===== src/rtl/next_pc_register.sv =====
// Program-counter stage: holds the architectural PC, picks the next PC from
// sequential/branch/jump/register targets and tracks boot/run/halt/fault state.
module next_pc_register #(
  parameter logic [31:0] RESET_PC = 32'h0000_0000
) (
  input  logic        CLK,
  input  logic        Reset,
  input  logic        PCWre,
  input  logic        Halt,
  input  logic [1:0]  PCSrc,
  input  logic [31:0] pcPlus4,
  input  logic [31:0] immExt,
  input  logic [25:0] jumpIndex,
  input  logic [31:0] regTarget,
  output logic [31:0] curPC,
  output logic        pcValid,
  output logic        halted,
  output logic        misaligned,
  output logic [31:0] faultPC,
  output logic [31:0] retiredCount
);

  typedef enum logic [1:0] {BOOT, RUN, HALT, FAULT} state_t;

  state_t      state, state_nx;
  logic [31:0] target, pc_nx, fpc_nx, cnt_nx;

  always_comb begin
    target = pcPlus4;
    case (PCSrc)
      2'b00: target = pcPlus4;
      2'b01: target = pcPlus4 + (immExt << 2);
      2'b10: target = {pcPlus4[31:28], jumpIndex, 2'b00};
      2'b11: target = regTarget;
      default: target = pcPlus4;
    endcase
  end

  // Halt outranks the alignment check, so a halt never raises a fault.
  always_comb begin
    state_nx = state;
    pc_nx    = curPC;
    fpc_nx   = faultPC;
    cnt_nx   = retiredCount;
    case (state)
      BOOT: state_nx = RUN;
      RUN: begin
        if (PCWre) begin
          if (Halt) begin
            cnt_nx   = retiredCount + 32'd1;
            state_nx = HALT;
          end else if (target[1:0] != 2'b00) begin
            fpc_nx   = target;
            state_nx = FAULT;
          end else begin
            pc_nx  = target;
            cnt_nx = retiredCount + 32'd1;
          end
        end
      end
      default: state_nx = state;
    endcase
  end

  always_ff @(posedge CLK) begin
    if (Reset) begin
      state        <= BOOT;
      curPC        <= RESET_PC;
      faultPC      <= 32'd0;
      retiredCount <= 32'd0;
      pcValid      <= 1'b0;
      halted       <= 1'b0;
      misaligned   <= 1'b0;
    end else begin
      state        <= state_nx;
      curPC        <= pc_nx;
      faultPC      <= fpc_nx;
      retiredCount <= cnt_nx;
      // Status flags are registered copies of the next state, keeping outputs flop-driven.
      pcValid      <= (state_nx == RUN);
      halted       <= (state_nx == HALT);
      misaligned   <= (state_nx == FAULT);
    end
  end

endmodule

===== config.mk =====
export PLATFORM = asap7
export DESIGN_NAME = next_pc_register
export DESIGN_NICKNAME = d
export VERILOG_FILES = /design/src/rtl/next_pc_register.sv
export SDC_FILE = /design/constraint.sdc
export NUM_CORES = 1
export LEC_CHECK = 0
export BUFFER_PORTS_ARGS = -buffer_cell BUFx4_ASAP7_75t_R
export CAP_MARGIN = 20
export CORE_MARGIN = 1
export CORE_UTILIZATION = 30
export CORNER = TC
export CTS_BUF_LIST = BUFx2_ASAP7_75t_R BUFx4_ASAP7_75t_R BUFx8_ASAP7_75t_R
export DETAILED_ROUTE_END_ITERATION = 16
export HOLD_SLACK_MARGIN = 5.0
export PLACE_DENSITY = 0.56
export SLEW_MARGIN = 20
export SYNTH_ARGS = -nofsm -noshare
export SYNTH_HDL_FRONTEND = slang
export SYNTH_SLANG_ARGS = --single-unit

===== constraint.sdc =====
# times in ps, capacitances in fF
create_clock -name CLK -period 540 [get_ports CLK]
set_input_delay 81 -clock CLK [delete_from_list [all_inputs] [get_ports CLK]]
set_output_delay 81 -clock CLK [all_outputs]
set_load 1 [all_outputs]

==> run summary, run 1 <==
Status -> finished, final reports clean
Flop-to-flop setup slack -> 83 ps
H-tree depth -> 3
Clock root buffer -> BUFx4
Synthesized flop and latch total -> 101
DRT iter0 DRCs -> 136
Async SR Flop Fraction -> 0%
Synthesized netlist cell count -> 949
Die Height -> 21.3 um
Critical Path AT -> 509 ps
Flop pwr share -> 43.2%
RR Startpoint -> state[1]
HPWL after detailed placement -> 2.48 mm
DR WL/cell -> 2.37 um
Most used cell along the critical path -> OR3x1
Largest net degree at the start of global routing -> 64
Synth Cell Area -> 112 sq um
Diodes inserted -> 0
Setup Skew -> 4.92 ps
Pwr Density -> 3900 mW/mm^2
RD Place Congestion -> 0.569
Via-per-instance ratio -> 7.05
Max Slew Vio Count -> 0
CP cell instances -> INVx1, OR3x1, OR5x1, BUFx3, OR5x1, OR3x1, OR4x1, OR3x1, OR3x1, AOI21x1
Max Freq -> 2190 MHz
Sw power -> 0.000164 W
CP Capture Point -> retiredCount[23]
# rows -> 71
Hold_buf cts -> 0
CP max stage cell -> DFFHQNx1
RSZ-0062 raised after global routing -> false
FF-to-FF path depth -> 10
WL final -> 3.05 mm
Crit share post-route -> 84.6%
Top Ports -> 227
Slew @ Worst Pin -> 179 ps
Lkg Pwr -> 132 nW
Setup TNS -> 0 ps
Resize count post-CTS -> 0
Hold slack -> 47.0 ps
Yosys warnings -> 1
Critical path launch point -> state[1]
Avg Inst Size Synth -> 0.118 sq um
R2r endpoint -> retiredCount[23]
CTS buffer count -> 9
Clk Latency, worst-skew pair -> 66 ps
CTS Buffer Depth -> 2
CP Class -> reg2reg
First-pass GRT wire length -> 4.60 mm
Period minus WS final -> 457 ps
Vias in the first global route -> 8,410
GRT Overall Usage -> 8.05%
CP endpoint kind -> flip-flop
Gr ovfl total -> 0
CTS clk-pin slew, worst paths -> 29 ps
Worst hold-check path type -> in2reg
Max incr delay on CP -> 72 ps
Drt pass-1 iters -> 4
Post CTS Setup Buffer Count -> 0
Vias -> 9,100
Final Hold Viols -> 0
Die width -> 21.3 um
CTS Sinks -> 101
Clk network pwr share -> 20.4%
Share of layout cells above drive strength 1 -> 47.6%
Drc violations -> 0
Register area share after synthesis -> 26.3%
Sw Ratio -> 30.6%
Maximum vdd drop -> 1000 uV
IO Port Bufs -> 224
Startpoint class of the critical path -> flip-flop
CTS tree -> done
Max-cap violations -> 0
Final setup viols -> 0
Die Area -> 455 sq um
Routed Antenna Nets -> 0
Core area -> 370 sq um
Internal -> 0.000373 W
Util after Layout -> 37.3%
Nets -> 1,273
Yosys cell types -> 38
Worst Path Max Fanout -> 7
Slew margin rel. -> 44.0%
Area Overhead vs Synth -> 22.9%
Initial core utilization -> 30.3%
Comb pwr share -> 36.5%
Synthesized Nets -> 1,078
Most used DFF post-synth -> DFFHQNx1
Required time worst endpoint -> 592 ps
cells in the mapped netlist (all sizes together), types with 2 or more instances:
library cell | instances | area share, %
NAND3 | 5 | 0.72
OR4 | 11 | 1.0
OA22 | 3 | 0.39
AND2 | 70 | 5.5
AO211 | 4 | 0.83
AO32 | 6 | 0.62
AO31 | 4 | 0.83
AO21 | 71 | 5.5
XNOR2 | 33 | 4.7
AO22 | 20 | 2.3
AO221 | 14 | 1.8
AOI211 | 4 | 0.62
NOR3 | 4 | 0.57
NAND2 | 51 | 4.0
OR2 | 29 | 2.3
BUF | 53 | 3.5
OA211 | 56 | 5.8
MAJ | 20 | 2.3
AOI21 | 11 | 1.1
AND4 | 11 | 1.0
AOI22 | 4 | 0.52
OR3 | 43 | 3.4
AND3 | 49 | 3.8
NOR2 | 28 | 2.2
INV | 134 | 5.2
OA31 | 5 | 0.98
XOR2 | 34 | 4.9
DFFHQN | 101 | 26
OR5 | 7 | 0.73
AOI221 | 2 | 0.36
OA21 | 35 | 3.2
OAI21 | 23 | 2.4
cell type report:
| cell class | count | area [sq um] |
|---|---|---|
| Fill cell | 1941 | 232 |
| Timing Repair Buffer | 237 | 24.1 |
| Tap cell | 142 | 4.14 |
| Inverter | 134 | 5.88 |
| Clock buffer | 11 | 1.06 |
| Multi-Input combinational cell | 661 | 72.9 |
| Sequential cell | 101 | 29.5 |
| Clock inverter | 4 | 0.306 |
sequential cells by signal, indices dropped and copies added, names as in the netlist:
register      cells
curPC            32
faultPC          32
halted            1
misaligned        1
pcValid           1
retiredCount     32
state             2
power by group through the flow:
stage               clock network, W  logic (W)  registers (W)
global route                0.000119   0.000205       0.000232
global placement                   0   0.000196       0.000241
finish                      0.000109   0.000196       0.000232
floorplan                          0   0.000140       0.000241
detailed placement                 0   0.000197       0.000241
CTS                         0.000113   0.000197       0.000232
worst max-delay path: cells and delay by family, from the launching register on:
kind            cells  cell delay, ps
compound gates      1              13
buf+inv             2              45
simple gates        7             311
flops               1              72
worst min path at each step:
stage	to	cells past startpoint	from	slack, ps
floorplan	retiredCount[23]	1	retiredCount[23]	54
detailed placement	retiredCount[23]	1	retiredCount[23]	58
finish	pcValid	3	Halt	47
CTS	pcValid	3	Halt	43
global placement	retiredCount[23]	1	retiredCount[23]	57
global route	pcValid	3	Halt	40
routing by layer:
metal | up-vias | wire [um] | track usage (%)
M6 | 0 | 0 | 0
M3 | 472 | 1390 | 15.3
M1 | 3652 | - | -
M2 | 4852 | 1260 | 18.4
M7 | - | 0 | 0
M4 | 124 | 272 | 3.20
M5 | 0 | 126 | 2.43
per-stage QoR:
stage	setup slack, ps	std cells	power [W]	cell area (sq um)
final	83.1	1290	0.000537	138
after floorplan	17.8	949	0.000382	112
after detailed placement	31.3	1275	0.000438	136
after global routing	70.4	1290	0.000556	138
after global placement	32.7	1275	0.000438	136
after CTS	85.1	1290	0.000541	138
placed cells by master, fill, tap and decap left out, types with 20 or more instances in the layout:
| cell type | synthesis | layout |
|---|---|---|
| AND2x2 | 70 | 70 |
| AND3x1 | 49 | 49 |
| AO21x1 | 71 | 71 |
| AO22x1 | 20 | 20 |
| BUFx4 | 0 | 233 |
| DFFHQNx1 | 101 | 101 |
| INVx1 | 134 | 133 |
| MAJx2 | 20 | 20 |
| NAND2x1 | 51 | 51 |
| NOR2x1 | 28 | 28 |
| OA211x2 | 56 | 56 |
| OA21x2 | 35 | 35 |
| OAI21x1 | 23 | 23 |
| OR2x2 | 29 | 29 |
| OR3x1 | 43 | 43 |
| XNOR2x2 | 32 | 32 |
| XOR2x2 | 34 | 34 |
logic make-up (layout without fill, tap and decap cells):
| family | count (synthesis) | in the layout | synth area share, % |
|---|---|---|---|
| AND/OR/NAND/NOR | 309 | 309 | 25.2 |
| AO/OA/AOI/OAI | 264 | 264 | 27.7 |
| buffers and inverters | 187 | 386 | 8.71 |
| adder cells (fa/ha/maj) | 21 | 21 | 2.52 |
| XOR/XNOR | 67 | 67 | 9.60 |
| flip-flops | 101 | 101 | 26.3 |
Power figures use the tool's default switching activity.
==> inputs of run 2 (changes only) <==
Settings changed: PLACE_DENSITY 0.56 to 0.57.
Clock period 540 ps to 410 ps, I/O delays scaled along.
==> run summary, run 2 (synthesized netlist as in run 1, its figures left out) <==
Status -> complete, but fails checks
Violated checks -> setup timing
Most frequent cells in the layout -> 233 x BUFx4, 133 x INVx1, 101 x DFFHQNx1
Critical Path AT -> 469 ps
Clk Latency, worst-skew pair -> 68 ps
First-pass GRT wire length -> 4.69 mm
GRT Overall Usage -> 8.17%
Share of layout cells above drive strength 1 -> 48.9%
Crit share post-route -> 100%
Max Slew Vio Count -> 0
Setup TNS -> -1.81 ps
Max Freq -> 2430 MHz
Startpoint class of the critical path -> flip-flop
CTS Buffer Depth -> 2
CTS Sinks -> 101
Commonest non-fill, non-tap cell in the layout -> BUFx4
Sw power -> 0.000229 W
Vias -> 9,251
Core area -> 370 sq um
Slew @ Worst Pin -> 151 ps
Largest net degree at the start of global routing -> 47
Worst hold-check path type -> in2reg
Flop-to-flop setup slack -> -2 ps
Die width -> 21.3 um
Clk network pwr share -> 21.6%
# rows -> 71
Period minus WS final -> 412 ps
Worst setup margin -> -1.81 ps
Final setup viols -> 1
Slew margin rel. -> 52.7%
Maximum vdd drop -> 1560 uV
HPWL after detailed placement -> 2.56 mm
Min-delay src -> Halt
Flop pwr share -> 41.9%
Required time worst endpoint -> 467 ps
Drt pass-1 iters -> 3
Vias in the first global route -> 8,657
WL final -> 3.11 mm
Internal -> 0.000497 W
RSZ-0062 raised after global routing -> true
Hold Path Depth -> 3
Resize count post-CTS -> 0
DR WL/cell -> 2.35 um
Lkg Pwr -> 136 nW
H-tree depth -> 3
Placed Cells -> 1,302
Die Area -> 455 sq um
Fillers -> 1,953
Initial core utilization -> 30.3%
Comb pwr share -> 36.4%
Hold Path End -> pcValid
Via-per-instance ratio -> 7.01
R2r endpoint -> retiredCount[30]
Sw Ratio -> 31.5%
CTS clk-pin slew, worst paths -> 32 ps
FF-to-FF path depth -> 9
Top Ports -> 227
CTS buffer count -> 9
Pwr Density -> 5170 mW/mm^2
Routed Antenna Nets -> 0
Pre-CTS setup slack -> -72.0 ps
RR Startpoint -> state[1]
Hold slack -> 28.7 ps
Final Hold Viols -> 0
DRT iter0 DRCs -> 225
CP endpoint kind -> flip-flop
CTS tree -> done
Worst Path Max Fanout -> 3
Diodes inserted -> 0
CP Class -> reg2reg
Final cell count without fillers -> 1,319
Gr ovfl total -> 0
RD Place Congestion -> 0.570
Nets -> 1,301
Die Height -> 21.3 um
IO Port Bufs -> 224
Max-cap violations -> 0
Clock root buffer -> BUFx4
Setup Skew -> 5.02 ps
Drc violations -> 0
Largest regs -> curPC x32, faultPC x32, retiredCount x32
Area Overhead vs Synth -> 25.5%
run 2: cell count changes in the layout (fill, tap and decap cells not counted), sizes merged:
cell | before | now
BUF | 248 | 275
CKINVDC | 0 | 1
INV | 138 | 139
run 2: stage by stage:
step                total power [W]  instance area (sq um)  util [%]
finish                     0.000727                    141      38.1
global route               0.000751                    141      38.1
CTS                        0.000731                    141      38.0
detailed placement         0.000584                    139      37.6
global placement           0.000583                    139      37.6
floorplan                  0.000503                    112         -
run 2: what timing repair did:
item	CTS	global route
hold buffers	0	0
pin swaps	6	2
gates cloned	0	0
setup buffers	0	1
setup endpoints to repair	1	3
run 2: metal layers:
metal,up-vias,track usage (%),wire length (um)
M1,3709,-,-
M2,4958,19.1,1310
M3,451,15.5,1400
M4,133,3.15,279
M5,0,2.21,112
M6,0,0,0
M7,-,0,0
run 2: critical path, stage by stage, from the launching register on:
cell      delay (ps)
DFFHQNx1          59
INVx1             13
OR3x1             31
OR5x1             52
OR5x1             53
OR5x1             54
OR5x1             54
OR3x1             42
OAI21x1           15
OA211x2           28
run 2: worst max path at each step:
stage / end / cells past startpoint / from
floorplan: retiredCount[30] / 11 / pcPlus4[0]
global placement: retiredCount[30] / 10 / pcPlus4[0]
detailed placement: retiredCount[30] / 10 / pcPlus4[0]
CTS: retiredCount[30] / 9 / state[1]
global route: retiredCount[30] / 9 / state[1]
finish: retiredCount[30] / 9 / state[1]
run 2: area by class of cell:
type	instances	area (sq um)	share of cell area [%]
Clock inverter	6	0.787	0.560
Sequential cell	101	29.5	20.9
Inverter	134	5.88	4.18
Timing Repair Buffer	265	26.5	18.8
Tap cell	142	4.14	2.94
Multi-Input combinational cell	661	72.9	51.8
Clock buffer	10	0.991	0.705
run 2: power by group through the flow:
stage / clock network [W] / registers, W / logic, W
floorplan: 0 / 0.000318 / 0.000185
global placement: 0 / 0.000318 / 0.000265
detailed placement: 0 / 0.000318 / 0.000266
CTS: 0.000160 / 0.000305 / 0.000266
global route: 0.000168 / 0.000305 / 0.000277
finish: 0.000157 / 0.000305 / 0.000265
